The PDK used here is IHP SG13G2 with a modified .lib file: the timing, capacitance and power values were changed, while the .lef, .gds and wire RC files are unchanged. All results below are for the modified .lib, and differ from what the original PDK gives.

### src/rtl/cascaded_alu_pkg.sv
// Shared types for the queued cascaded ALU: opcodes, FSM states and the op-queue entry.
package cascaded_alu_pkg;

    localparam int DATA_WIDTH   = 8;
    localparam int RESULT_WIDTH = 2*DATA_WIDTH;

    typedef enum logic [2:0] {
        OP_NOP = 3'b000,
        OP_ADD = 3'b001,
        OP_AND = 3'b010,
        OP_XOR = 3'b011,
        OP_MUL = 3'b100,
        OP_SUB = 3'b101,
        OP_MAX = 3'b110,
        OP_CLR = 3'b111
    } op_t;

    typedef enum logic [1:0] {
        IDLE,
        EXEC1,
        EXECM
    } state_t;

    typedef struct packed {
        logic [DATA_WIDTH-1:0] a;
        logic [DATA_WIDTH-1:0] b;
        op_t                   op;
        logic                  chain;
    } opq_entry_t;

endpackage

### src/rtl/cascaded_alu_opq.sv
// In-order op queue: synchronous FIFO with wrap-around pointers and an extra lap bit.
module cascaded_alu_opq
    import cascaded_alu_pkg::*;
#(
    parameter int  QDEPTH  = 4,
    parameter type entry_t = opq_entry_t
) (
    input  logic                      clk,
    input  logic                      rst,
    input  logic                      push,
    input  entry_t                    din,
    input  logic                      pop,
    output entry_t                    dout,
    output logic                      empty,
    output logic                      full,
    output logic [$clog2(QDEPTH):0]   count
);

    localparam int AW = $clog2(QDEPTH);

    entry_t      mem [QDEPTH];
    logic [AW:0] wr_ptr;
    logic [AW:0] rd_ptr;
    logic        do_push;
    logic        do_pop;

    assign empty   = (wr_ptr == rd_ptr);
    assign full    = (wr_ptr[AW] != rd_ptr[AW]) && (wr_ptr[AW-1:0] == rd_ptr[AW-1:0]);
    assign count   = wr_ptr - rd_ptr;
    assign do_push = push && !full;
    assign do_pop  = pop && !empty;
    assign dout    = mem[rd_ptr[AW-1:0]];

    always_ff @(posedge clk) begin
        if (rst) begin
            wr_ptr <= '0;
            rd_ptr <= '0;
        end else begin
            if (do_push) wr_ptr <= wr_ptr + (AW+1)'(1);
            if (do_pop)  rd_ptr <= rd_ptr + (AW+1)'(1);
        end
    end

    // Storage carries no reset; validity is tracked by the pointers alone.
    always_ff @(posedge clk) begin
        if (do_push && !rst) mem[wr_ptr[AW-1:0]] <= din;
    end

endmodule

### src/rtl/cascaded_alu_pipe.sv
// Queued cascaded ALU: ops enter a FIFO, a small FSM pops and executes them in order.
module cascaded_alu_pipe
    import cascaded_alu_pkg::*;
#(
    parameter int DATA_WIDTH   = cascaded_alu_pkg::DATA_WIDTH,
    parameter int RESULT_WIDTH = 2*DATA_WIDTH,
    parameter int MUL_LATENCY  = 3,
    parameter int QDEPTH       = 4
) (
    input  logic                    clk,
    input  logic                    rst,
    input  logic                    start_op,
    output logic                    ready,
    input  logic [DATA_WIDTH-1:0]   A,
    input  logic [DATA_WIDTH-1:0]   B,
    input  logic [2:0]              op_sel,
    input  logic                    chain,
    output logic [RESULT_WIDTH-1:0] result,
    output logic                    end_op,
    output logic                    chain_trunc,
    output logic                    busy
);

    localparam int DW  = DATA_WIDTH;
    localparam int RW  = RESULT_WIDTH;
    localparam int QAW = $clog2(QDEPTH);
    localparam int CW  = (MUL_LATENCY > 1) ? $clog2(MUL_LATENCY) : 1;

    typedef struct packed {
        logic [DW-1:0] a;
        logic [DW-1:0] b;
        op_t           op;
        logic          chain;
    } entry_t;

    entry_t        push_entry;
    entry_t        head;
    entry_t        cur;
    logic          q_empty;
    logic          q_full;
    logic [QAW:0]  q_count;
    logic [QAW:0]  count_next;
    logic          push;
    logic          pop;
    logic          done;
    state_t        state;
    state_t        state_next;
    logic [CW-1:0] cnt;
    logic [RW-1:0] a_x;
    logic [RW-1:0] b_x;
    logic [RW-1:0] alu_out;

    assign push_entry = '{a: A, b: B, op: op_t'(op_sel), chain: chain};
    assign push       = start_op && ready;
    assign done       = (state == EXEC1) || ((state == EXECM) && (cnt == '0));
    assign pop        = !q_empty && ((state == IDLE) || done);
    assign count_next = q_count + (QAW+1)'(push) - (QAW+1)'(pop);
    assign busy       = (state != IDLE) || !q_empty;

    cascaded_alu_opq #(
        .QDEPTH  (QDEPTH),
        .entry_t (entry_t)
    ) u_opq (
        .clk   (clk),
        .rst   (rst),
        .push  (push),
        .din   (push_entry),
        .pop   (pop),
        .dout  (head),
        .empty (q_empty),
        .full  (q_full),
        .count (q_count)
    );

    always_comb begin
        state_next = state;
        if (pop) begin
            case (head.op)
                OP_MUL:  state_next = EXECM;
                OP_NOP:  state_next = IDLE;
                default: state_next = EXEC1;
            endcase
        end else if (done) begin
            state_next = IDLE;
        end
    end

    // Chained A reads the result register at execute time, so it sees the op retired on the pop edge.
    always_comb begin
        a_x = cur.chain ? RW'(result[DW-1:0]) : RW'(cur.a);
        b_x = RW'(cur.b);
        case (cur.op)
            OP_ADD:  alu_out = a_x + b_x;
            OP_SUB:  alu_out = a_x - b_x;
            OP_AND:  alu_out = a_x & b_x;
            OP_XOR:  alu_out = a_x ^ b_x;
            OP_MAX:  alu_out = (a_x > b_x) ? a_x : b_x;
            OP_MUL:  alu_out = a_x * b_x;
            default: alu_out = '0;
        endcase
    end

    always_ff @(posedge clk) begin
        if (rst) begin
            state       <= IDLE;
            cnt         <= '0;
            cur         <= '0;
            result      <= '0;
            end_op      <= 1'b0;
            chain_trunc <= 1'b0;
            ready       <= 1'b0;
        end else begin
            state       <= state_next;
            ready       <= (count_next != (QAW+1)'(QDEPTH));
            end_op      <= done;
            chain_trunc <= done && cur.chain && (cur.op != OP_CLR) && (|result[RW-1:DW]);
            if (done) result <= alu_out;
            if (pop) begin
                cur <= head;
                if (head.op == OP_MUL) cnt <= CW'(MUL_LATENCY-1);
            end else if ((state == EXECM) && (cnt != '0)) begin
                cnt <= cnt - CW'(1);
            end
        end
    end

endmodule

### config.mk
export PLATFORM = ihp-sg13g2
export DESIGN_NAME = cascaded_alu_pipe
export DESIGN_NICKNAME = d
export VERILOG_FILES = /design/src/rtl/cascaded_alu_pkg.sv /design/src/rtl/cascaded_alu_opq.sv /design/src/rtl/cascaded_alu_pipe.sv
export SDC_FILE = /design/constraint.sdc
export NUM_CORES = 1
export LEC_CHECK = 0
export ABC_CLOCK_PERIOD_IN_PS = 7300
export BUFFER_PORTS_ARGS = -buffer_cell sg13g2_buf_2
export CAP_MARGIN = 20
export CELL_PAD_IN_SITES_DETAIL_PLACEMENT = 1
export CELL_PAD_IN_SITES_GLOBAL_PLACEMENT = 1
export CORE_MARGIN = 20
export CORE_UTILIZATION = 49
export CTS_BUF_LIST = sg13g2_buf_4 sg13g2_buf_8
export DETAILED_ROUTE_END_ITERATION = 8
export GPL_ROUTABILITY_DRIVEN = 0
export LIB_FILES = /design/modified/sg13g2_stdcell_typ_1p20V_25C.lib
export PLACE_DENSITY = 0.77
export SETUP_SLACK_MARGIN = 0.02
export SYNTH_ARGS = -nofsm -noshare
export SYNTH_HDL_FRONTEND = slang
export SYNTH_HIERARCHICAL = 1
export SYNTH_SLANG_ARGS = --single-unit
### constraint.sdc
create_clock -name clk -period 7.3 [get_ports clk]
set_clock_uncertainty 0.05 [all_clocks]
set_input_delay 0.73 -clock clk [delete_from_list [all_inputs] [get_ports clk]]
set_output_delay 0.73 -clock clk [all_outputs]
set_load 0.05 [all_outputs]
### ihp-sg13g2_excerpts/config.mk
# Some lines of ihp-sg13g2/config.mk
# The design's config.mk overrides what is set with ?=.
export DONT_USE_CELLS += \
sg13g2_lgcp_1 \
sg13g2_sighold \
sg13g2_slgcp_1 \
sg13g2_dfrbp_2
export MIN_ROUTING_LAYER    ?= Metal2
export MAX_ROUTING_LAYER    ?= Metal5
### ihp-sg13g2_excerpts/tech.lef
# Some lines of ihp-sg13g2/lef/sg13g2_tech.lef
LAYER Metal1
  TYPE ROUTING ;
  DIRECTION HORIZONTAL ;
  PITCH 0.42 ;
  WIDTH 0.16 ;
END Metal1
LAYER Metal2
  TYPE ROUTING ;
  DIRECTION VERTICAL ;
  PITCH 0.48 ;
  WIDTH 0.20 ;
END Metal2
LAYER Metal3
  TYPE ROUTING ;
  DIRECTION HORIZONTAL ;
  PITCH 0.42 ;
  WIDTH 0.20 ;
END Metal3
LAYER Metal4
  TYPE ROUTING ;
  DIRECTION VERTICAL ;
  PITCH 0.48 ;
  WIDTH 0.20 ;
END Metal4
LAYER Metal5
  TYPE ROUTING ;
  DIRECTION HORIZONTAL ;
  PITCH 0.42 ;
  WIDTH 0.20 ;
END Metal5
# Some lines of ihp-sg13g2/lef/sg13g2_stdcell.lef
SITE CoreSite
  CLASS CORE ;
  SIZE 0.48 BY 3.78 ;
END CoreSite
### ihp-sg13g2_excerpts/setRC.tcl
# Some lines of ihp-sg13g2/setRC.tcl
# kohm/um and pF/um, for estimates until the routed wires are extracted.
set_layer_rc -layer Metal2 -resistance 2.53519E-03 -capacitance 1.69121E-04
set_layer_rc -layer Metal3 -resistance 1.54329E-03 -capacitance 1.82832E-04
set_layer_rc -layer Metal4 -resistance 6.31424E-04 -capacitance 1.66454E-04
set_layer_rc -layer Metal5 -resistance 6.84051E-04 -capacitance 8.57431E-05
set_wire_rc -signal -resistance 2.07259E-03 -capacitance 1.73072E-04
set_wire_rc -clock -resistance 2.48603E-03 -capacitance 1.44812E-04
### ihp-sg13g2_excerpts/modified/cells.lib
/* modified .lib: these are not the original PDK's values */
/* An excerpt, not the whole library; the values are the modified ones that the flow read. It holds,
   for a selection of cell families, the type with the most total area after synthesis (run 1). Some
   cells of the worst setup path after layout (run 1) are included. Delay tables are given for some
   arcs of that path, cut to the rows and columns near its slews and loads. Of an arc's conditions,
   only those that set its delay on the path are kept. The other tables are samples, cut to their
   first index points. Other cells, attributes and tables are omitted. */
/* /design/modified/sg13g2_stdcell_typ_1p20V_25C.lib (modified) */
library (sg13g2_stdcell_typ_1p20V_25C) {
  delay_model : table_lookup;
  capacitive_load_unit (1,pf);
  leakage_power_unit : "1pW";
  time_unit : "1ns";
  voltage_unit : "1V";
  input_threshold_pct_fall : 50;
  input_threshold_pct_rise : 50;
  nom_voltage : 1.2;
  output_threshold_pct_fall : 50;
  output_threshold_pct_rise : 50;
  slew_lower_threshold_pct_fall : 20;
  slew_lower_threshold_pct_rise : 20;
  slew_upper_threshold_pct_fall : 80;
  slew_upper_threshold_pct_rise : 80;
  power_lut_template (POWER_7x7ds1) {
    variable_1 : input_transition_time;
    variable_2 : total_output_net_capacitance;
  }
  lu_table_template (TIMING_DELAY_7x7ds1) {
    variable_1 : input_net_transition;
    variable_2 : total_output_net_capacitance;
  }
  power_lut_template (passive_POWER_7x1ds1) {
    variable_1 : input_transition_time;
  }
  cell (sg13g2_a21oi_1) {
    area : 9.072;
    cell_leakage_power : 174.005;
    pin (Y) {
      direction : "output";
      function : "!((A1*A2)+B1)";
    }
    pin (A1) {
      direction : "input";
      capacitance : 0.00289336;
      rise_capacitance : 0.00286648;
      fall_capacitance : 0.00292024;
    }
    pin (A2) {
      direction : "input";
      capacitance : 0.00292751;
      rise_capacitance : 0.00297199;
      fall_capacitance : 0.00288303;
    }
    pin (B1) {
      direction : "input";
      capacitance : 0.00276316;
      rise_capacitance : 0.00283085;
      fall_capacitance : 0.00269548;
    }
  }
  cell (sg13g2_a22oi_1) {
    area : 10.8486;
    pin (Y) {
      direction : "output";
      function : "!((A1*A2)+(B1*B2))";
      timing () {
        related_pin : "A2";
        timing_sense : negative_unate;
        timing_type : combinational;
        when : "(A1 * B1)";
        cell_rise (TIMING_DELAY_7x7ds1) {
          index_1 ("0.0186, 0.0966, 0.174");
          index_2 ("0.0234, 0.039");
          values ( \
            "0.16911, 0.247845", \
            "0.198837, 0.278059", \
            "0.223791, 0.303601" \
          );
        }
      }
    }
    pin (A1) {
      direction : "input";
      capacitance : 0.00297947;
      rise_capacitance : 0.00295735;
      fall_capacitance : 0.00300158;
    }
    pin (A2) {
      direction : "input";
      capacitance : 0.00297186;
      rise_capacitance : 0.00302118;
      fall_capacitance : 0.00292256;
    }
    pin (B1) {
      direction : "input";
      capacitance : 0.00291636;
      rise_capacitance : 0.00304805;
      fall_capacitance : 0.00278467;
    }
    pin (B2) {
      direction : "input";
      capacitance : 0.00289477;
      rise_capacitance : 0.00295564;
      fall_capacitance : 0.00283392;
    }
  }
  cell (sg13g2_and2_1) {
    area : 9.072;
    cell_leakage_power : 173.389;
    pin (X) {
      direction : "output";
      function : "(A*B)";
    }
    pin (A) {
      direction : "input";
      capacitance : 0.00249171;
      rise_capacitance : 0.00249348;
      fall_capacitance : 0.00248993;
    }
    pin (B) {
      direction : "input";
      capacitance : 0.0024854;
      rise_capacitance : 0.00253771;
      fall_capacitance : 0.00243309;
    }
  }
  cell (sg13g2_and3_2) {
    area : 12.7008;
    pin (X) {
      direction : "output";
      function : "(A*B*C)";
      timing () {
        related_pin : "C";
        timing_sense : positive_unate;
        timing_type : combinational;
        cell_rise (TIMING_DELAY_7x7ds1) {
          index_1 ("0.0966, 0.174");
          index_2 ("0.001, 0.0468, 0.078");
          values ( \
            "0.151932, 0.239336, 0.283973", \
            "0.174358, 0.262979, 0.307696" \
          );
        }
      }
    }
    pin (A) {
      direction : "input";
      capacitance : 0.00250337;
      rise_capacitance : 0.00249972;
      fall_capacitance : 0.00250703;
    }
    pin (B) {
      direction : "input";
      capacitance : 0.00247348;
      rise_capacitance : 0.00251941;
      fall_capacitance : 0.00242755;
    }
    pin (C) {
      direction : "input";
      capacitance : 0.00247728;
      rise_capacitance : 0.00253424;
      fall_capacitance : 0.00242033;
    }
  }
  cell (sg13g2_buf_1) {
    area : 7.2576;
    cell_leakage_power : 206.293;
    pin (X) {
      direction : "output";
      function : "A";
      timing () {
        related_pin : "A";
        timing_sense : positive_unate;
        timing_type : combinational;
        cell_rise (TIMING_DELAY_7x7ds1) {
          index_1 ("0.0186, 0.0966, 0.174, 0.3294");
          index_2 ("0.0234, 0.039, 0.0648");
          values ( \
            "0.129153, 0.177958, 0.258517", \
            "0.167135, 0.21602, 0.296453", \
            "0.191272, 0.240064, 0.320632", \
            "0.227028, 0.275728, 0.355933" \
          );
        }
      }
    }
    pin (A) {
      direction : "input";
      capacitance : 0.00262553;
      rise_capacitance : 0.00265957;
      fall_capacitance : 0.0025915;
    }
  }
  cell (sg13g2_dfrbpq_1) {
    area : 48.9888;
    cell_leakage_power : 954.665;
    pin (Q) {
      direction : "output";
      function : "IQ";
      timing () {
        related_pin : "CLK";
        timing_sense : non_unate;
        timing_type : rising_edge;
        cell_rise (TIMING_DELAY_7x7ds1) {
          index_1 ("0.0186, 0.0966");
          index_2 ("0.001, 0.0234");
          values ( \
            "0.143807, 0.203832", \
            "0.178372, 0.238926" \
          );
        }
      }
    }
    pin (CLK) {
      direction : "input";
      capacitance : 0.00279738;
      rise_capacitance : 0.00299904;
      fall_capacitance : 0.0025621;
      internal_power () {
        rise_power (passive_POWER_7x1ds1) {
          index_1 ("0.0186, 0.0966, 0.174");
          values ( \
            "0.0086165, 0.00831519, 0.00833578" \
          );
        }
      }
    }
    pin (D) {
      direction : "input";
      capacitance : 0.00143382;
      rise_capacitance : 0.00142363;
      fall_capacitance : 0.00144402;
    }
    pin (RESET_B) {
      direction : "input";
      capacitance : 0.00513753;
      rise_capacitance : 0.00514756;
      fall_capacitance : 0.00512916;
    }
    ff (IQ,IQN) {
      clear : "RESET_B'";
      clocked_on : "CLK";
      next_state : "D";
    }
  }
  cell (sg13g2_inv_1) {
    area : 5.4432;
    cell_leakage_power : 115.926;
    pin (Y) {
      direction : "output";
      function : "!(A)";
      timing () {
        related_pin : "A";
        timing_sense : negative_unate;
        timing_type : combinational;
        cell_rise (TIMING_DELAY_7x7ds1) {
          index_1 ("0.0186, 0.0966");
          index_2 ("0.001, 0.0234, 0.039");
          values ( \
            "0.0176856, 0.0730113, 0.110198", \
            "0.0342567, 0.109546, 0.148214" \
          );
        }
      }
    }
    pin (A) {
      direction : "input";
      capacitance : 0.0031542;
      rise_capacitance : 0.00321112;
      fall_capacitance : 0.00309728;
    }
  }
  cell (sg13g2_mux2_1) {
    area : 18.144;
    cell_leakage_power : 472.971;
    pin (X) {
      direction : "output";
      function : "(!S*A0)+(S*A1)";
      timing () {
        related_pin : "S";
        timing_sense : positive_unate;
        timing_type : combinational;
        when : "(!A0 * A1)";
        cell_rise (TIMING_DELAY_7x7ds1) {
          index_1 ("0.174, 0.3294");
          index_2 ("0.001, 0.0234");
          values ( \
            "0.110739, 0.16823", \
            "0.138764, 0.198218" \
          );
        }
      }
      internal_power () {
        related_pin : "S";
        rise_power (POWER_7x7ds1) {
          index_1 ("0.0186, 0.0966, 0.174");
          index_2 ("0.001, 0.0234, 0.039");
          values ( \
            "0.00626297, 0.00652559, 0.00654456", \
            "0.00619995, 0.00644924, 0.00648954", \
            "0.00617842, 0.00637886, 0.00642137" \
          );
        }
      }
    }
    pin (A0) {
      direction : "input";
      capacitance : 0.00322544;
      rise_capacitance : 0.00327469;
      fall_capacitance : 0.00317617;
    }
    pin (A1) {
      direction : "input";
      capacitance : 0.00334615;
      rise_capacitance : 0.0033952;
      fall_capacitance : 0.00329709;
    }
    pin (S) {
      direction : "input";
      capacitance : 0.00585836;
      rise_capacitance : 0.00591204;
      fall_capacitance : 0.00580467;
    }
  }
  cell (sg13g2_nand2_1) {
    area : 7.2576;
    cell_leakage_power : 225.05;
    pin (Y) {
      direction : "output";
      function : "!(A*B)";
      timing () {
        related_pin : "B";
        timing_sense : negative_unate;
        timing_type : combinational;
        cell_fall (TIMING_DELAY_7x7ds1) {
          index_1 ("0.0186, 0.0966, 0.174");
          index_2 ("0.001, 0.0234");
          values ( \
            "0.0280487, 0.10254", \
            "0.0477555, 0.132048", \
            "0.059177, 0.157087" \
          );
        }
      }
      internal_power () {
        related_pin : "B";
        rise_power (POWER_7x7ds1) {
          index_1 ("0.0186, 0.0966, 0.174");
          index_2 ("0.001, 0.0234");
          values ( \
            "0.00126598, 0.00136173", \
            "0.00116697, 0.00127338", \
            "0.00124248, 0.00123336" \
          );
        }
      }
    }
    pin (A) {
      direction : "input";
      capacitance : 0.00357855;
      rise_capacitance : 0.00363027;
      fall_capacitance : 0.00352683;
    }
    pin (B) {
      direction : "input";
      capacitance : 0.00369287;
      rise_capacitance : 0.00383908;
      fall_capacitance : 0.00354665;
    }
  }
  cell (sg13g2_nor2_1) {
    area : 7.2576;
    cell_leakage_power : 175.798;
    pin (Y) {
      direction : "output";
      function : "!(A+B)";
      timing () {
        related_pin : "A";
        timing_sense : negative_unate;
        timing_type : combinational;
        cell_rise (TIMING_DELAY_7x7ds1) {
          index_1 ("0.0186, 0.0966");
          index_2 ("0.001, 0.0234, 0.039");
          values ( \
            "0.0398505, 0.164271, 0.249561", \
            "0.0623301, 0.193838, 0.279415" \
          );
        }
      }
    }
    pin (A) {
      direction : "input";
      capacitance : 0.0040137;
      rise_capacitance : 0.00397608;
      fall_capacitance : 0.00405132;
    }
    pin (B) {
      direction : "input";
      capacitance : 0.00385316;
      rise_capacitance : 0.00395046;
      fall_capacitance : 0.00375585;
    }
  }
  cell (sg13g2_o21ai_1) {
    area : 9.072;
    cell_leakage_power : 173.497;
    pin (Y) {
      direction : "output";
      function : "!((A1+A2)*B1)";
      timing () {
        related_pin : "A2";
        timing_sense : negative_unate;
        timing_type : combinational;
        cell_rise (TIMING_DELAY_7x7ds1) {
          index_1 ("0.0186, 0.0966");
          index_2 ("0.001, 0.0234");
          values ( \
            "0.0485416, 0.179582", \
            "0.0729548, 0.209153" \
          );
        }
      }
    }
    pin (A1) {
      direction : "input";
      capacitance : 0.00384357;
      rise_capacitance : 0.00394917;
      fall_capacitance : 0.00373797;
    }
    pin (A2) {
      direction : "input";
      capacitance : 0.00380828;
      rise_capacitance : 0.0040214;
      fall_capacitance : 0.00359517;
    }
    pin (B1) {
      direction : "input";
      capacitance : 0.00365898;
      rise_capacitance : 0.00376157;
      fall_capacitance : 0.00355639;
    }
  }
  cell (sg13g2_or2_1) {
    area : 9.072;
    cell_leakage_power : 249.322;
    pin (X) {
      direction : "output";
      function : "(A+B)";
    }
    pin (A) {
      direction : "input";
      capacitance : 0.00278969;
      rise_capacitance : 0.00277901;
      fall_capacitance : 0.00280035;
    }
    pin (B) {
      direction : "input";
      capacitance : 0.00259575;
      rise_capacitance : 0.00265432;
      fall_capacitance : 0.00253716;
    }
  }
  cell (sg13g2_or3_2) {
    area : 14.5152;
    pin (X) {
      direction : "output";
      function : "(A+B+C)";
      timing () {
        related_pin : "B";
        timing_sense : positive_unate;
        timing_type : combinational;
        cell_rise (TIMING_DELAY_7x7ds1) {
          index_1 ("0.174, 0.3294");
          index_2 ("0.001, 0.0468, 0.078");
          values ( \
            "0.156673, 0.239295, 0.286861", \
            "0.203974, 0.291704, 0.339104" \
          );
        }
      }
    }
    pin (A) {
      direction : "input";
      capacitance : 0.00292183;
      rise_capacitance : 0.0029312;
      fall_capacitance : 0.00291245;
    }
    pin (B) {
      direction : "input";
      capacitance : 0.00284934;
      rise_capacitance : 0.00288865;
      fall_capacitance : 0.00281003;
    }
    pin (C) {
      direction : "input";
      capacitance : 0.00270828;
      rise_capacitance : 0.00281935;
      fall_capacitance : 0.00259721;
    }
  }
  cell (sg13g2_tiehi) {
    area : 7.2576;
    cell_leakage_power : 107.422;
    pin (L_HI) {
      direction : "output";
      function : "1";
    }
  }
  cell (sg13g2_xnor2_1) {
    area : 14.5152;
    cell_leakage_power : 416.801;
    pin (Y) {
      direction : "output";
      function : "!(A^B)";
      timing () {
        related_pin : "A";
        timing_sense : positive_unate;
        timing_type : combinational;
        when : "B";
        cell_rise (TIMING_DELAY_7x7ds1) {
          index_1 ("0.0186, 0.0966, 0.174, 0.3294, 0.6408");
          index_2 ("0.001, 0.0234, 0.039, 0.0648");
          values ( \
            "0.0568813, 0.109904, 0.143646, 0.199348", \
            "0.0810498, 0.134841, 0.168749, 0.224532", \
            "0.0975819, 0.15224, 0.186279, 0.242096", \
            "0.121476, 0.177861, 0.211917, 0.267845", \
            "0.154493, 0.216387, 0.250288, 0.306201" \
          );
        }
      }
      timing () {
        related_pin : "A";
        timing_sense : non_unate;
        timing_type : combinational;
        cell_rise (TIMING_DELAY_7x7ds1) {
          index_1 ("0.0186, 0.0966, 0.174, 0.3294, 0.6408");
          index_2 ("0.001, 0.0234, 0.039");
          values ( \
            "0.042429, 0.145404, 0.215551", \
            "0.0639115, 0.170495, 0.240926", \
            "0.0772568, 0.192166, 0.263206", \
            "0.0950664, 0.230499, 0.306102", \
            "0.117526, 0.292105, 0.3795" \
          );
        }
      }
    }
    pin (A) {
      direction : "input";
      capacitance : 0.00635262;
      rise_capacitance : 0.00639013;
      fall_capacitance : 0.00631512;
    }
    pin (B) {
      direction : "input";
      capacitance : 0.00574979;
      rise_capacitance : 0.00577386;
      fall_capacitance : 0.00572572;
    }
  }
}
Results with the modified .lib:
Yosys cells after proc, flatten, opt, wreduce, memory -nomap -nowiden --
Memories as Yosys holds them, arrays and structs flattened. A register that Yosys moved wholly into a read port is not among the register bits. Cells that the tools add are included.
Storage, ports and cells: flip-flop bits (word level) 49, bits in latches 0, RAM bits 80, memory bits (read-only) 0, bits of input ports 23, output and inout port bits 20, word-level logic and storage cells 79, memories 1
Cells by class: add/subtract/negate cells 8, multipliers 1, divide/modulo/power cells 0, magnitude comparators 1, equal/unequal tests 15, shifts and indexed selects 0, multiplexer cells 13, bitwise logic cells 2, reduce and logical (&&, ||, !) cells 26
Memories:
- u_opq.mem | depth 4, bits a word 20, read ports 1, clocked after memory_dff 1, wr ports 1, line cascaded_alu_opq.sv:21 | entry_t mem [QDEPTH];
Operators by type and width (count):
- one-hot mux 16 bit (6 select lines) | 1
- multiplier 8 x 8 -> 16 bit | 1
- 2-to-1 mux 8 bit | 2
- 2-to-1 mux 2 bit | 7
- == test 3 bit, second input constant | 4
- logical AND 1 bit | 11
- adder 8 x 8 -> 9 bit | 1
- subtractor 8 x 8 -> 9 bit | 1
- AND 8 bit | 1
- > comparator 8 bit | 1
- nonzero test 2 bit | 4
- OR reduction 8 bit | 1
- XOR 8 bit | 1
- adder 3 x 1 -> 3 bit, second input constant | 2
- == test 3 x 2 -> 1 bit, second input constant | 2
- inequality test 3 bit, second input constant | 2
- logical NOT 2 bit | 2
- one-hot mux 2 bit (2 select lines) | 1
- adder 3 x 1 -> 3 bit | 1
- == test 3 x 1 -> 1 bit, second input constant | 1
- == test 3 bit | 1
- logical NOT 1 bit | 3
- logical NOT 3 bit | 1
- logical OR 1 bit | 3
- 10 further kinds | 11

Depth between registers and ports, before layout --
Gate-level depths: netlist (run 1).
word-level depth 8, gate-level depth with buffers 24, mapped depth without buffers 19

Hierarchy --
Netlist (run 1), hierarchy kept.
Modules (own cells, without submodules):
- cascaded_alu_pipe | instances 1, cells an instance 811, area an instance 9698.8 um2, seq. area each 2106.5 um2
- cascaded_alu_opq | instances 1, cells an instance 257, area an instance 7364.6 um2, seq. area each 4311.0 um2

Worst setup path after synthesis (run 1) --
OpenSTA, ideal clock, no wires.
path kind reg2reg, start reg cur[0] in the netlist's numbering, end reg result[14], setup time 0.124 ns, arrival time 2.657 ns, data required time 7.126 ns, path slack 4.468 ns, stages on the path, launching flop included 23, path buffers 3, clock period less this slack 2.832 ns, path through dfrbpq_1 buf_16 mux2_1 buf_2 a221oi_1 or3_1 and4_1 or3_1 and2_2 xnor2_1 xnor2_1 and3_2 or2_1 o21ai_1 a22oi_1 buf_4 or3_2 and3_1 a21oi_2 o21ai_1 xnor2_1 nand2_1 a221oi_1
Between the ends: longest elaborated chain between the ends 3, elaborated cells between the ends (all ways) 4, those cells by class 1 x add/sub; 1 x mul; 2 x mux
Ends and longest elaborated chain:
- from (decl) | line cascaded_alu_pipe.sv:38 | entry_t cur;
- from (signal assigned) | line cascaded_alu_pipe.sv:107 | cur <= '0;
- from (signal assigned) | line cascaded_alu_pipe.sv:119 | cur <= head;
- 2-to-1 mux 8 bit (*) | line cascaded_alu_pipe.sv:90 | a_x = cur.chain ? RW'(result[DW-1:0]) : RW'(cur.a);
- multiplier 8 x 8 -> 16 bit / subtractor 8 x 8 -> 9 bit (equally long branches) | line cascaded_alu_pipe.sv:98, cascaded_alu_pipe.sv:94
- one-hot mux 16 bit (6 select lines) (*) | line cascaded_alu_pipe.sv:92 | case (cur.op)
- to (signal assigned) | line cascaded_alu_pipe.sv:117 | if (done) result <= alu_out;
- to (decl) | line cascaded_alu_pipe.sv:18 | output logic [RESULT_WIDTH-1:0] result,
Every way passes the cells marked *; elsewhere a longest branch is shown, timed or not. A chain may end at the register's enable or synchronous reset.

Final worst setup path (run 1) --
Same ends and word-level chain as after synthesis.

Use of the excerpt's cells after synthesis (run 1) --
Cells by type:
- dfrbpq_1 | count 131, total area 6417.5 um2
- mux2_1 | count 97, total area 1760.0 um2
- nand2_1 | count 161, total area 1168.5 um2
- xnor2_1 | count 70, total area 1016.1 um2
- o21ai_1 | count 73, total area 662.3 um2
- a21oi_1 | count 65, total area 589.7 um2
- nor2_1 | count 47, total area 341.1 um2
- buf_1 | count 45, total area 326.6 um2
- a22oi_1 | count 27, total area 292.9 um2
- inv_1 | count 46, total area 250.4 um2
- and2_1 | count 20, total area 181.4 um2
- or2_1 | count 15, total area 136.1 um2
- and3_2 | count 2, total area 25.4 um2
- or3_2 | count 1, total area 14.5 um2
- tiehi | count 2, total area 14.5 um2
- types not in the excerpt (25) | count 266, total area 3866.5 um2
- total | count 1068, total area 17063.4 um2

Worst setup path after layout (run 1), arc by arc --
Loads are pin plus wire capacitance. Wire resistance can move a delay away from a plain table lookup.
Launch: path kind reg2reg, launch clock arrival 0.3503 ns
Arcs:
- dfrbpq_1 | pins CLK -> Q, edges rise -> rise, input wire delay 0.0000 ns, input slew 0.0268 ns, load 0.0226 pF, arc delay 0.2052 ns, output arrival 0.5554 ns
- buf_1 | pins A -> X, edges rise -> rise, input wire delay 0.0000 ns, input slew 0.0904 ns, load 0.0379 pF, arc delay 0.2092 ns, output arrival 0.7647 ns
- buf_1 | pins A -> X, edges rise -> rise, input wire delay 0.0003 ns, input slew 0.1788 ns, load 0.0374 pF, arc delay 0.2361 ns, output arrival 1.0011 ns
- mux2_1 | pins S -> X, edges rise -> rise, input wire delay 0.0003 ns, input slew 0.1773 ns, load 0.0180 pF, arc delay 0.1549 ns, output arrival 1.1563 ns
- buf_1 | pins A -> X, edges rise -> rise, input wire delay 0.0002 ns, input slew 0.0713 ns, load 0.0304 pF, arc delay 0.1765 ns, output arrival 1.3330 ns
- buf_1 | pins A -> X, edges rise -> rise, input wire delay 0.0004 ns, input slew 0.1454 ns, load 0.0390 pF, arc delay 0.2309 ns, output arrival 1.5642 ns
- buf_1 | pins A -> X, edges rise -> rise, input wire delay 0.0005 ns, input slew 0.1841 ns, load 0.0440 pF, arc delay 0.2577 ns, output arrival 1.8224 ns
- and2_1 | pins B -> X, edges rise -> rise, input wire delay 0.0008 ns, input slew 0.2069 ns, load 0.0083 pF, arc delay 0.1496 ns, output arrival 1.9728 ns
- or3_1 | pins A -> X, edges rise -> rise, input wire delay 0.0001 ns, input slew 0.0503 ns, load 0.0075 pF, arc delay 0.1099 ns, output arrival 2.0828 ns
- and4_1 | pins A -> X, edges rise -> rise, input wire delay 0.0000 ns, input slew 0.0528 ns, load 0.0081 pF, arc delay 0.1503 ns, output arrival 2.2332 ns
- or3_1 | pins B -> X, edges rise -> rise, input wire delay 0.0000 ns, input slew 0.0570 ns, load 0.0081 pF, arc delay 0.1116 ns, output arrival 2.3448 ns
- and2_2 | pins A -> X, edges rise -> rise, input wire delay 0.0001 ns, input slew 0.0504 ns, load 0.0168 pF, arc delay 0.1213 ns, output arrival 2.4661 ns
- xnor2_1 | pins A -> Y, edges rise -> rise, input wire delay 0.0002 ns, input slew 0.0506 ns, load 0.0247 pF, arc delay 0.1613 ns, output arrival 2.6277 ns
- xnor2_1 | pins A -> Y, edges rise -> rise, input wire delay 0.0002 ns, input slew 0.1759 ns, load 0.0137 pF, arc delay 0.1426 ns, output arrival 2.7705 ns
- and3_2 | pins C -> X, edges rise -> rise, input wire delay 0.0001 ns, input slew 0.1156 ns, load 0.0136 pF, arc delay 0.1815 ns, output arrival 2.9520 ns
- or2_1 | pins A -> X, edges rise -> rise, input wire delay 0.0002 ns, input slew 0.0518 ns, load 0.0045 pF, arc delay 0.0898 ns, output arrival 3.0421 ns
- o21ai_1 | pins A2 -> Y, edges rise -> fall, input wire delay 0.0000 ns, input slew 0.0365 ns, load 0.0123 pF, arc delay 0.0775 ns, output arrival 3.1195 ns
- a22oi_1 | pins A2 -> Y, edges fall -> rise, input wire delay 0.0001 ns, input slew 0.0793 ns, load 0.0244 pF, arc delay 0.1973 ns, output arrival 3.3169 ns
- or3_2 | pins B -> X, edges rise -> rise, input wire delay 0.0003 ns, input slew 0.2051 ns, load 0.0190 pF, arc delay 0.1988 ns, output arrival 3.5160 ns
- and3_1 | pins C -> X, edges rise -> rise, input wire delay 0.0002 ns, input slew 0.0610 ns, load 0.0070 pF, arc delay 0.1362 ns, output arrival 3.6525 ns
- a21oi_2 | pins A2 -> Y, edges rise -> fall, input wire delay 0.0000 ns, input slew 0.0472 ns, load 0.0095 pF, arc delay 0.0613 ns, output arrival 3.7139 ns
- o21ai_1 | pins A2 -> Y, edges fall -> rise, input wire delay 0.0001 ns, input slew 0.0468 ns, load 0.0097 pF, arc delay 0.1091 ns, output arrival 3.8230 ns
- xnor2_1 | pins A -> Y, edges rise -> rise, input wire delay 0.0001 ns, input slew 0.1095 ns, load 0.0051 pF, arc delay 0.0936 ns, output arrival 3.9168 ns
- nand2_1 | pins B -> Y, edges rise -> fall, input wire delay 0.0000 ns, input slew 0.0603 ns, load 0.0038 pF, arc delay 0.0486 ns, output arrival 3.9654 ns
- a221oi_1 | pins B2 -> Y, edges fall -> rise, input wire delay 0.0000 ns, input slew 0.0538 ns, load 0.0022 pF, arc delay 0.1155 ns, output arrival 4.0809 ns
At the end point: arrival time 4.0809 ns, data required time 7.4877 ns, path slack 3.4068 ns

Results with the modified .lib:
==> metrics.txt, run 1 <==
# TYPE chip_impl_metric gauge
chip_impl_metric{name="maxSlewViolCount",unit=""} 0
chip_impl_info{name="hold_start",value="cur[19]"} 1
chip_impl_metric{name="power_per_cell_area",unit="nW/um2"} 103
chip_impl_metric{name="die_height",unit="um"} 227
chip_impl_info{name="reg2reg_to",value="result[14]"} 1
chip_impl_metric{name="period_minus_slack",unit="ns"} 3.89
chip_impl_metric{name="maxClockFrequency",unit="MHz"} 257
chip_impl_metric{name="cts_setup_buffers",unit=""} 0
chip_impl_metric{name="layout.cell_area.non_filler",unit="um2"} 19300
chip_impl_info{name="grt_setup_unrepaired",value="false"} 1
chip_impl_metric{name="grt_overflow_total",unit=""} 0
chip_impl_metric{name="dr_total_vias",unit=""} 8107
chip_impl_metric{name="holdWs",unit="ns"} 0.218
chip_impl_metric{name="gr-usage-metal3",unit=""} 0.136
chip_impl_metric{name="drt-initial-drc-count",unit=""} 427
chip_impl_metric{name="clk_pin_slew_worst_setup_hold_paths",unit="ns"} 0.03
chip_impl_info{name="tritoncts",value="done"} 1
chip_impl_info{name="endpoint_with_the_worst_hold_slack",value="cur[19]"} 1
chip_impl_info{name="grt-busiest-layer",value="Metal2"} 1
chip_impl_metric{name="detailedPlace.worstSlack",unit="ns"} 3.45
chip_impl_metric{name="finalSetupViolCount",unit=""} 0
chip_impl_metric{name="grt_antenna_before_repair",unit=""} 0
chip_impl_metric{name="detail_route.wl_per_cell",unit="um"} 28.2
chip_impl_info{name="failed_checks",value="max-fanout violations"} 1
chip_impl_metric{name="syn_to_final_growth",unit="%"} 13.0
chip_impl_metric{name="tap_cells",unit=""} 0
chip_impl_metric{name="cts-root-to-sink-buffers",unit=""} 3
chip_impl_info{name="cell_class_contributing_the_biggest_share_of_worst_path_delay",value="simple AND/OR/NAND/NOR gates"} 1
chip_impl_metric{name="rows",unit=""} 48
chip_impl_metric{name="diodes",unit=""} 0
chip_impl_metric{name="critical_path.max_stage_delay",unit="ns"} 0.26
chip_impl_metric{name="cts_num_sinks",unit=""} 131
chip_impl_metric{name="post_cts_resize_count",unit=""} 0
chip_impl_metric{name="critPathRequiredTime",unit="ns"} 7.49
chip_impl_metric{name="place.port_buffers",unit=""} 42
chip_impl_metric{name="grt.total_usage",unit=""} 0.0948
chip_impl_metric{name="maximum_number_of_pins_on_one_net_before_global_route_repair",unit=""} 17
chip_impl_metric{name="pin_count",unit=""} 43
chip_impl_info{name="category_of_the_worst_setup_path_capture_point",value="flop"} 1
chip_impl_metric{name="synth_warnings",unit=""} 4
chip_impl_metric{name="drt_first_pass_iters",unit=""} 4
chip_impl_metric{name="worst-endpoint-arrival",unit="ns"} 4.08
chip_impl_metric{name="ctsHoldBuffers",unit=""} 0
chip_impl_metric{name="critical_path_buf_inv_count",unit=""} 5
chip_impl_metric{name="syn-mean-instance-area",unit="um2"} 16.0
chip_impl_metric{name="antenna_left",unit=""} 0
chip_impl_metric{name="final_core_util",unit=""} 0.570
chip_impl_metric{name="drc",unit=""} 0
chip_impl_metric{name="ctsHtreeMaxLevel",unit=""} 5
chip_impl_info{name="worst_setup_sp",value="cur[0]"} 1
chip_impl_metric{name="worst_slack",unit="ns"} 3.41
chip_impl_metric{name="worstPathMaxFanout",unit=""} 8
chip_impl_metric{name="grt_pass1_wl",unit="mm"} 57.7
chip_impl_metric{name="max_fanout_violation_count",unit=""} 1
chip_impl_metric{name="vias_per_cell",unit=""} 6.26
chip_impl_metric{name="die_area",unit="um2"} 51300
chip_impl_metric{name="finish.cell_count_without_fillers",unit=""} 1295
chip_impl_metric{name="timing_hold_violations_final",unit=""} 0
chip_impl_metric{name="dpl-instance-area",unit="um2"} 18100
chip_impl_metric{name="placeableCoreArea",unit="um2"} 33800
chip_impl_metric{name="die_w",unit="um"} 227
chip_impl_metric{name="grt_use_metal4",unit=""} 0.00223
chip_impl_metric{name="drive_gt1_frac",unit=""} 0.0795
chip_impl_info{name="crit-reg2reg-launch",value="cur[0]"} 1
chip_impl_metric{name="initial_utilization",unit=""} 0.505
chip_impl_metric{name="detailed_place_hpwl",unit="mm"} 27.6
chip_impl_metric{name="r2r_setup_slk",unit="ns"} 3.41
chip_impl_info{name="timing_worst_setup_path_type",value="reg -> reg"} 1
chip_impl_metric{name="p_leak",unit="nW"} 1640
chip_impl_metric{name="worst_skew_pair_later_pin_latency",unit="ns"} 0.36
chip_impl_metric{name="worst-slew-pin-transition",unit="ns"} 0.518
chip_impl_metric{name="first_global_vias",unit=""} 8595
chip_impl_metric{name="dp.cells",unit=""} 1243
chip_impl_info{name="crit_top_cell",value="sg13g2_buf_1"} 1
chip_impl_info{name="status",value="finished with violations"} 1
chip_impl_metric{name="worst_hold_path.num_cells",unit=""} 2
chip_impl_metric{name="syn-instance-count",unit=""} 1067
chip_impl_metric{name="tns",unit="ns"} 0
chip_impl_metric{name="cap_viol_max_count",unit=""} 0
chip_impl_metric{name="final.period_utilization",unit=""} 0.533
chip_impl_info{name="worstHoldPathType",value="reg -> reg"} 1
chip_impl_metric{name="design_power_total",unit="mW"} 1.99
chip_impl_info{name="worst_path_max_delay_cell",value="sg13g2_buf_1"} 1
chip_impl_metric{name="routed_wirelength",unit="mm"} 36.5
chip_impl_metric{name="worst_slew_margin_rel",unit=""} 0.793
chip_impl_info{name="crit_chain",value="buf_1 -> buf_1 -> mux2_1 -> buf_1 -> buf_1 -> buf_1 -> and2_1 -> or3_1 -> and4_1 -> or3_1 -> and2_2 -> xnor2_1 -> xnor2_1 -> and3_2 -> or2_1 -> o21ai_1 -> a22oi_1 -> or3_2 -> and3_1 -> a21oi_2 -> o21ai_1 -> xnor2_1 -> nand2_1 -> a221oi_1"} 1
chip_impl_metric{name="final_nets",unit=""} 1317
chip_impl_metric{name="vdd_ir_drop_max",unit="V"} 0.00323
chip_impl_info{name="clk_root_buffer_cell",value="sg13g2_buf_8"} 1
chip_impl_metric{name="grt_util_metal2",unit=""} 0.255
chip_impl_metric{name="r2r.worst_path.cells",unit=""} 24
chip_impl_metric{name="mappedNetlistArea",unit="um2"} 17100
chip_impl_metric{name="numCtsBuffers",unit=""} 49
chip_impl_info{name="crit_path_start_kind",value="flop"} 1
==> layout by cell type, fill, tap and decap left out, drive strengths merged, types with 36 or more instances in the layout <==
cell type,instances
buf,175
nand2,161
dfrbpq,131
tiehi,131
mux2,97
o21ai,73
xnor2,70
a21oi,66
inv,49
nor2,46
xor2,36
a221oi,36
==> worst max-delay path by stage <==
| stage | cells past startpoint | slack [ns] | end |
|---|---|---|---|
| after global placement | 24 | 3.62 | result[14] |
| after global routing | 24 | 3.16 | result[14] |
| after detailed placement | 24 | 3.45 | result[14] |
| final | 24 | 3.41 | result[14] |
| after floorplan | 22 | 4.47 | result[14] |
| after CTS | 24 | 3.45 | result[14] |
==> worst reg2reg max path: cells and delay by family, from the launching register on <==
| family | cells | stage delay, ns |
|---|---|---|
| buffers and inverters | 5 | 1.12 |
| flip-flops | 1 | 0.21 |
| AO/OA/AOI/OAI | 5 | 0.57 |
| AND/OR/NAND/NOR | 10 | 1.30 |
| XOR/XNOR | 3 | 0.39 |
| multiplexers | 1 | 0.16 |
==> cell type report <==
cell class | count | area [um2]
fillers | 2265 | 14500
multi-input cells | 809 | 9490
flip-flops and latches | 131 | 6420
clock buffers | 49 | 1160
repair buffers | 126 | 991
tie cells | 131 | 951
inverters | 46 | 250
clock inverters | 3 | 16.3
==> routing by layer <==
layer	routed length, um	share of wire
Metal2	21000	0.57
Metal5	3	0.000082
Metal4	880	0.024
Metal3	14600	0.40
==> power by group <==
part / internal (mW) / switching, mW
Combinational: 0.130 / 0.267
Sequential: 0.878 / 0.0618
Clock: 0.393 / 0.255
Total: 1.40 / 0.584
==> sequential cells by signal (all words and copies together) (netlist names), named ones only <==
name,count
b_x,8
chain_trunc,1
cnt,2
cur,12
end_op,1
ready,1
result,16
state,2
u_opq/mem,80
u_opq/rd_ptr,3
u_opq/wr_ptr,3
Note: power is estimated with default switching activity, not from simulation.
==> inputs of run 2 (changes only) <==
- ABC_AREA: not set -> 1
- ABC_CLOCK_PERIOD_IN_PS: 7300 -> 3300
- CORE_UTILIZATION: 49 -> 45
- clock period: 7.3 -> 3.3 ns (I/O delays scaled with it)
Results with the modified .lib:
==> run 2 against run 1 <==
Against the previous run:
- the flow still finishes with violations (max-fanout violations)
- wire length is 0.38% higher
- critical endpoint is now result[15]
- maximum frequency is 35% higher
- critical path type unchanged
- area after synthesis is 1.3% higher
- worst hold slack worse by 0.11 ns
==> metrics.txt, run 2 <==
# TYPE chip_impl_metric gauge
chip_impl_metric{name="tns",unit="ns"} 0
chip_impl_metric{name="first_global_vias",unit=""} 9412
chip_impl_metric{name="syn-mean-instance-area",unit="um2"} 12.8
chip_impl_info{name="category_of_the_worst_setup_path_capture_point",value="flop"} 1
chip_impl_metric{name="ctsHtreeMaxLevel",unit=""} 5
chip_impl_info{name="status",value="finished with violations"} 1
chip_impl_metric{name="period_minus_slack",unit="ns"} 2.89
chip_impl_metric{name="final_nets",unit=""} 1598
chip_impl_metric{name="rows",unit=""} 51
chip_impl_metric{name="cts-root-to-sink-buffers",unit=""} 3
chip_impl_info{name="worst_setup_sp",value="cur[0]"} 1
chip_impl_metric{name="worst-endpoint-arrival",unit="ns"} 3.09
chip_impl_info{name="clk_root_buffer_cell",value="sg13g2_buf_8"} 1
chip_impl_info{name="crit-reg2reg-launch",value="cur[0]"} 1
chip_impl_info{name="grt_setup_unrepaired",value="false"} 1
chip_impl_metric{name="metal2_wirelength",unit="mm"} 20.8
chip_impl_metric{name="r2r.worst_path.cells",unit=""} 32
chip_impl_info{name="endpoint_with_the_worst_hold_slack",value="u_opq/mem[0][1]"} 1
chip_impl_metric{name="drt_first_pass_iters",unit=""} 5
chip_impl_metric{name="detail_route.wl_per_cell",unit="um"} 23.2
chip_impl_metric{name="vias_per_cell",unit=""} 5.60
chip_impl_metric{name="synth_warnings",unit=""} 4
chip_impl_info{name="routed.top_layer",value="Metal4"} 1
chip_impl_metric{name="cts_setup_buffers",unit=""} 0
chip_impl_metric{name="maxClockFrequency",unit="MHz"} 346
chip_impl_metric{name="worst_hold_path.num_cells",unit=""} 3
chip_impl_metric{name="grt_antenna_before_repair",unit=""} 0
chip_impl_metric{name="mappedNetlistArea",unit="um2"} 17300
chip_impl_metric{name="finalSetupViolCount",unit=""} 0
chip_impl_metric{name="clk_pin_slew_worst_setup_hold_paths",unit="ns"} 0.03
chip_impl_metric{name="placeableCoreArea",unit="um2"} 37700
chip_impl_metric{name="grt_overflow_total",unit=""} 0
chip_impl_metric{name="die_w",unit="um"} 236
chip_impl_metric{name="critical_path.max_stage_delay",unit="ns"} 0.26
chip_impl_metric{name="syn-instance-count",unit=""} 1347
chip_impl_metric{name="final.period_utilization",unit=""} 0.876
chip_impl_metric{name="maxSlewViolCount",unit=""} 0
chip_impl_metric{name="antenna_left",unit=""} 0
chip_impl_metric{name="fillCellCount",unit=""} 2812
chip_impl_metric{name="pin_count",unit=""} 43
chip_impl_metric{name="numCtsBuffers",unit=""} 49
chip_impl_metric{name="p_leak",unit="nW"} 2000
chip_impl_info{name="crit_path_start_kind",value="flop"} 1
chip_impl_metric{name="worst-slew-pin-transition",unit="ns"} 0.546
chip_impl_info{name="worst_path_max_delay_cell",value="sg13g2_dfrbpq_1"} 1
chip_impl_metric{name="die_area",unit="um2"} 55700
chip_impl_metric{name="largest_reg_flops",unit=""} 80
chip_impl_metric{name="initial_utilization",unit=""} 0.459
chip_impl_metric{name="die_height",unit="um"} 236
chip_impl_metric{name="max_fanout_violation_count",unit=""} 1
chip_impl_metric{name="maximum_number_of_pins_on_one_net_before_global_route_repair",unit=""} 17
chip_impl_info{name="final_cell_mix",value="sg13g2_nand2_1 (301), sg13g2_nand3_1 (141), sg13g2_a21oi_1 (133), sg13g2_inv_1 (132)"} 1
chip_impl_metric{name="wl_metal3",unit="mm"} 15.0
chip_impl_info{name="crit_top_cell",value="sg13g2_nand2_2"} 1
chip_impl_info{name="tritoncts",value="done"} 1
chip_impl_metric{name="syn_to_final_growth",unit="%"} 12.4
chip_impl_metric{name="post_cts_resize_count",unit=""} 0
chip_impl_info{name="worstHoldPathType",value="in -> reg"} 1
chip_impl_info{name="timing_worst_setup_path_type",value="reg -> reg"} 1
chip_impl_metric{name="critPathRequiredTime",unit="ns"} 3.50
chip_impl_metric{name="grt.total_usage",unit=""} 0.0889
chip_impl_metric{name="detailed_place_hpwl",unit="mm"} 29.4
chip_impl_metric{name="timing_hold_violations_final",unit=""} 0
chip_impl_metric{name="worst_skew_pair_later_pin_latency",unit="ns"} 0.36
chip_impl_metric{name="grt_pass1_wl",unit="mm"} 58.9
chip_impl_info{name="failed_checks",value="max-fanout violations"} 1
chip_impl_metric{name="diodes",unit=""} 0
chip_impl_metric{name="drc",unit=""} 0
chip_impl_metric{name="ctsHoldBuffers",unit=""} 0
chip_impl_metric{name="metal4WireLength",unit="um"} 785
chip_impl_info{name="hold_start",value="op_sel[0]"} 1
chip_impl_metric{name="worst_slew_margin_rel",unit=""} 0.782
chip_impl_info{name="reg2reg_to",value="result[15]"} 1
chip_impl_metric{name="tap_cells",unit=""} 0
chip_impl_metric{name="power_per_cell_area",unit="nW/um2"} 293
chip_impl_metric{name="cap_viol_max_count",unit=""} 0
chip_impl_metric{name="drt-initial-drc-count",unit=""} 468
chip_impl_metric{name="dr_total_vias",unit=""} 8822
chip_impl_metric{name="place.port_buffers",unit=""} 42
chip_impl_metric{name="r2r_setup_slk",unit="ns"} 0.41
chip_impl_metric{name="routed_wirelength",unit="mm"} 36.6
chip_impl_metric{name="worstPathMaxFanout",unit=""} 6
chip_impl_metric{name="drive_gt1_frac",unit=""} 0.0920
chip_impl_metric{name="design_power_total",unit="mW"} 5.70
chip_impl_info{name="layout.cells.most_common",value="sg13g2_nand2_1"} 1
chip_impl_metric{name="vdd_ir_drop_max",unit="V"} 0.00849
chip_impl_metric{name="cts_num_sinks",unit=""} 131
[run 2: how the worst max path moves through the flow]
stage | end | slack (ns) | cells past startpoint
5_1_grt | result[13] | 0.08 | 29
3_3_place_gp | result[15] | 0.55 | 26
2_1_floorplan | result[15] | 1.00 | 26
6_report | result[15] | 0.41 | 32
3_5_place_dp | result[15] | 0.41 | 32
4_1_cts | result[15] | 0.41 | 32
[run 2: through the flow]
stage	cells	util	setup slack (ns)	hold WS, ns	area (um2)
2_1_floorplan	1476	-	1.00	0.193	18200
3_3_place_gp	1524	0.485	0.551	0.201	18300
3_5_place_dp	1524	0.485	0.414	0.205	18300
4_1_cts	1576	0.516	0.411	0.0847	19400
5_1_grt	1576	0.516	0.0753	0.0796	19400
6_report	1576	0.516	0.410	0.113	19400
[run 2: routing by layer]
| metal | up-vias | global-route usage |
|---|---|---|
| Metal1 | 4806 | - |
| Metal2 | 3896 | 0.230 |
| Metal3 | 120 | 0.134 |
| Metal4 | 0 | 0.00134 |
| Metal5 | - | 0 |
[run 2: worst max-delay path: cells and delay by family, from the launching register on]
family / cells / cell delay [ns]
buf+inv: 3 / 0.47
xor+xnor: 4 / 0.50
compound gates: 1 / 0.06
flops: 1 / 0.26
simple gates: 24 / 1.47
[run 2: area by class of cell]
cell class                 count  area [um2]  share of cell area
tie                          131         951              0.0489
sequential                   131        6420               0.330
inverter                     139         793              0.0408
clock buffer                  49        1160              0.0595
clock inverter                 3        16.3            0.000840
multi-input combinational   1007        9180               0.472
timing repair buffer         116         918              0.0472
[run 2: power breakdown]
group	internal, mW	total (mW)	switching, mW
Clock	0.869	1.44	0.573
Sequential	2.12	2.34	0.219
Combinational	0.500	1.92	1.42
==> inputs of run 3 (changes only) <==
- ABC_AREA: 1 -> 0
- CORE_UTILIZATION: 45 -> 47
Results with the modified .lib:
==> run 3 against run 2 <==
Against the previous run:
- largest power group unchanged
- total power fell by 23%
- largest cell class unchanged
- highest routed layer is now Metal5
- setup slack lost 0.19 ns
- combinational power is 54% lower
- the flow still finishes with violations (max-fanout violations)
==> metrics.txt, run 3 (same netlist as run 1, synthesis figures left out) <==
# TYPE chip_impl_metric gauge
chip_impl_metric{name="metal2_wirelength",unit="mm"} 20.0
chip_impl_metric{name="first_global_vias",unit=""} 8469
chip_impl_metric{name="cap_viol_max_count",unit=""} 0
chip_impl_metric{name="tns",unit="ns"} 0
chip_impl_metric{name="rows",unit=""} 49
chip_impl_metric{name="worst_slew_margin_rel",unit=""} 0.777
chip_impl_metric{name="drc",unit=""} 0
chip_impl_info{name="endpoint_with_the_worst_hold_slack",value="u_opq/mem[3][5]"} 1
chip_impl_info{name="tritoncts",value="done"} 1
chip_impl_metric{name="drive_gt1_frac",unit=""} 0.0926
chip_impl_metric{name="r2r_setup_slk",unit="ns"} 0.22
chip_impl_metric{name="worst_skew_pair_later_pin_latency",unit="ns"} 0.36
chip_impl_metric{name="diodes",unit=""} 0
chip_impl_metric{name="worst-endpoint-arrival",unit="ns"} 3.27
chip_impl_metric{name="net_switching",unit="mW"} 1.28
chip_impl_metric{name="p_sw_frac",unit=""} 0.291
chip_impl_metric{name="dpl-instance-area",unit="um2"} 18200
chip_impl_metric{name="period_minus_slack",unit="ns"} 3.08
chip_impl_metric{name="numCtsBuffers",unit=""} 49
chip_impl_metric{name="grt_antenna_before_repair",unit=""} 0
chip_impl_metric{name="drt_first_pass_iters",unit=""} 4
chip_impl_metric{name="placeableCoreArea",unit="um2"} 35200
chip_impl_metric{name="max_fanout_violation_count",unit=""} 1
chip_impl_info{name="hold_start",value="B[1]"} 1
chip_impl_info{name="category_of_the_worst_setup_path_capture_point",value="flop"} 1
chip_impl_metric{name="antenna_left",unit=""} 0
chip_impl_metric{name="p_leak",unit="nW"} 1760
chip_impl_metric{name="cts-root-to-sink-buffers",unit=""} 3
chip_impl_metric{name="final.period_utilization",unit=""} 0.932
chip_impl_metric{name="syn_to_final_growth",unit="%"} 14.2
chip_impl_metric{name="routed_wirelength",unit="mm"} 35.3
chip_impl_metric{name="place.port_buffers",unit=""} 42
chip_impl_metric{name="die_height",unit="um"} 231
chip_impl_metric{name="power.internal",unit="mW"} 3.11
chip_impl_metric{name="wl_metal3",unit="mm"} 14.2
chip_impl_info{name="crit_path_start_kind",value="flop"} 1
chip_impl_metric{name="worstPathMaxFanout",unit=""} 8
chip_impl_metric{name="critPathRequiredTime",unit="ns"} 3.49
chip_impl_metric{name="detail_route.wl_per_cell",unit="um"} 26.8
chip_impl_metric{name="r2r.worst_path.cells",unit=""} 22
chip_impl_metric{name="grt_overflow_total",unit=""} 0
chip_impl_info{name="worstHoldPathType",value="in -> reg"} 1
chip_impl_info{name="clk_root_buffer_cell",value="sg13g2_buf_8"} 1
chip_impl_metric{name="dr_total_vias",unit=""} 8095
chip_impl_metric{name="largest_reg_flops",unit=""} 80
chip_impl_metric{name="vias_per_cell",unit=""} 6.15
chip_impl_metric{name="tap_cells",unit=""} 0
chip_impl_metric{name="metal4WireLength",unit="mm"} 1.12
chip_impl_metric{name="initial_utilization",unit=""} 0.484
chip_impl_metric{name="maximum_number_of_pins_on_one_net_before_global_route_repair",unit=""} 17
chip_impl_metric{name="die_w",unit="um"} 231
chip_impl_metric{name="power.share.clock",unit=""} 0.326
chip_impl_metric{name="share_seq_of_total_power",unit=""} 0.473
chip_impl_metric{name="finalSetupViolCount",unit=""} 0
chip_impl_info{name="crit-reg2reg-launch",value="cur[0]"} 1
chip_impl_info{name="reg2reg_to",value="result[14]"} 1
chip_impl_metric{name="timing_hold_violations_final",unit=""} 0
chip_impl_metric{name="layout.cell_area.non_filler",unit="um2"} 19500
chip_impl_info{name="status",value="finished with violations"} 1
chip_impl_info{name="final_cell_mix",value="sg13g2_nand2_1 (159), sg13g2_dfrbpq_1 (131), sg13g2_tiehi (131), sg13g2_mux2_1 (95), sg13g2_buf_1 (92)"} 1
chip_impl_metric{name="fillCellCount",unit=""} 2422
chip_impl_metric{name="vdd_ir_drop_max",unit="V"} 0.00756
chip_impl_info{name="failed_checks",value="max-fanout violations"} 1
chip_impl_metric{name="ctsHtreeMaxLevel",unit=""} 5
chip_impl_metric{name="worst-slew-pin-transition",unit="ns"} 0.559
chip_impl_metric{name="grt.total_usage",unit=""} 0.0873
chip_impl_metric{name="clk_pin_slew_worst_setup_hold_paths",unit="ns"} 0.03
chip_impl_metric{name="worst_hold_path.num_cells",unit=""} 2
chip_impl_metric{name="pin_count",unit=""} 43
chip_impl_metric{name="drt-initial-drc-count",unit=""} 425
chip_impl_metric{name="fraction_of_power_consumed_by_combinational_cells",unit=""} 0.201
chip_impl_metric{name="maxSlewViolCount",unit=""} 0
chip_impl_info{name="timing_worst_setup_path_type",value="reg -> reg"} 1
chip_impl_info{name="layout.cells.most_common",value="sg13g2_nand2_1"} 1
chip_impl_metric{name="cts_num_sinks",unit=""} 131
chip_impl_metric{name="final_nets",unit=""} 1339
chip_impl_metric{name="die_area",unit="um2"} 53100
chip_impl_info{name="grt_setup_unrepaired",value="false"} 1
chip_impl_metric{name="detailed_place_hpwl",unit="mm"} 28.0
chip_impl_metric{name="power_per_cell_area",unit="nW/um2"} 225
chip_impl_metric{name="grt_pass1_wl",unit="mm"} 56.1
chip_impl_metric{name="maxClockFrequency",unit="MHz"} 325
## run 3: cell type report
class,count,area [um2],share of cell area
clock buffer,49,1160,0.0593
clock inverter,3,16.3,0.000838
inverter,46,250,0.0129
multi-input combinational,809,9510,0.488
sequential,131,6420,0.330
tie,131,951,0.0488
timing repair buffer,148,1180,0.0604
## run 3: worst max-delay path by stage
| stage | from | endpoint | slack [ns] | cells after the start |
|---|---|---|---|---|
| detailed placement | cur[0] | result[14] | 0.1 | 21 |
| global placement | cur[0] | result[14] | 0.18 | 20 |
| CTS | cur[0] | result[14] | 0.09 | 21 |
| finish | cur[0] | result[14] | 0.22 | 22 |
| floorplan | cur[0] | result[14] | 0.47 | 22 |
| global route | cur[0] | result[14] | 0.007 | 23 |
## run 3: through the flow
stage          worst slack [ns]  hold WS, ns  utilization  power, mW  std cells
2_1_floorplan             0.468        0.199            -       2.70       1196
3_3_place_gp              0.184        0.215        0.517       2.93       1257
3_5_place_dp             0.0956        0.223        0.517       2.96       1257
4_1_cts                  0.0898        0.106        0.551       4.40       1309
5_1_grt                 0.00724       0.0641        0.553       4.59       1317
6_report                  0.225        0.126        0.553       4.39       1317
## run 3: critical path, cell delays in order (launching register included)
cell             delay (ns)
sg13g2_dfrbpq_1        0.17
sg13g2_buf_2           0.15
sg13g2_mux2_1          0.19
sg13g2_buf_2           0.19
sg13g2_buf_2           0.15
sg13g2_nand4_1         0.16
sg13g2_a21o_1          0.15
sg13g2_nand4_1         0.07
sg13g2_nand2_2         0.08
sg13g2_xnor2_1         0.09
sg13g2_xnor2_1         0.14
sg13g2_xnor2_1         0.14
sg13g2_and3_2          0.18
sg13g2_or2_1           0.09
sg13g2_o21ai_1         0.08
sg13g2_a22oi_1         0.17
sg13g2_or3_2           0.18
sg13g2_and3_1          0.14
sg13g2_a21oi_2         0.06
sg13g2_o21ai_1         0.10
sg13g2_xnor2_1         0.09
sg13g2_nand2_1         0.05
sg13g2_a221oi_1        0.11
## run 3: metal layers
metal	track usage	vias to the layer above	part of all wire
Metal4	0.00244	2	0.032
Metal5	0	-	0.00076
Metal1	-	4215	-
Metal3	0.124	168	0.40
Metal2	0.235	3710	0.57
## run 3: power by group through the flow
stage               registers [mW]  clock network [mW]  logic, mW
floorplan                     2.07                   0      0.633
global placement              2.08                   0      0.852
CTS                           2.08                1.44      0.879
global route                  2.10                1.52      0.976
detailed placement            2.09                   0      0.872
finish                        2.08                1.43      0.884
## run 3: repair_timing
action / CTS / global route
setup buffers: 0 / 8
hold buffers: 0 / 0
gates resized for setup: 0 / 9
setup endpoints to repair: 0 / 2
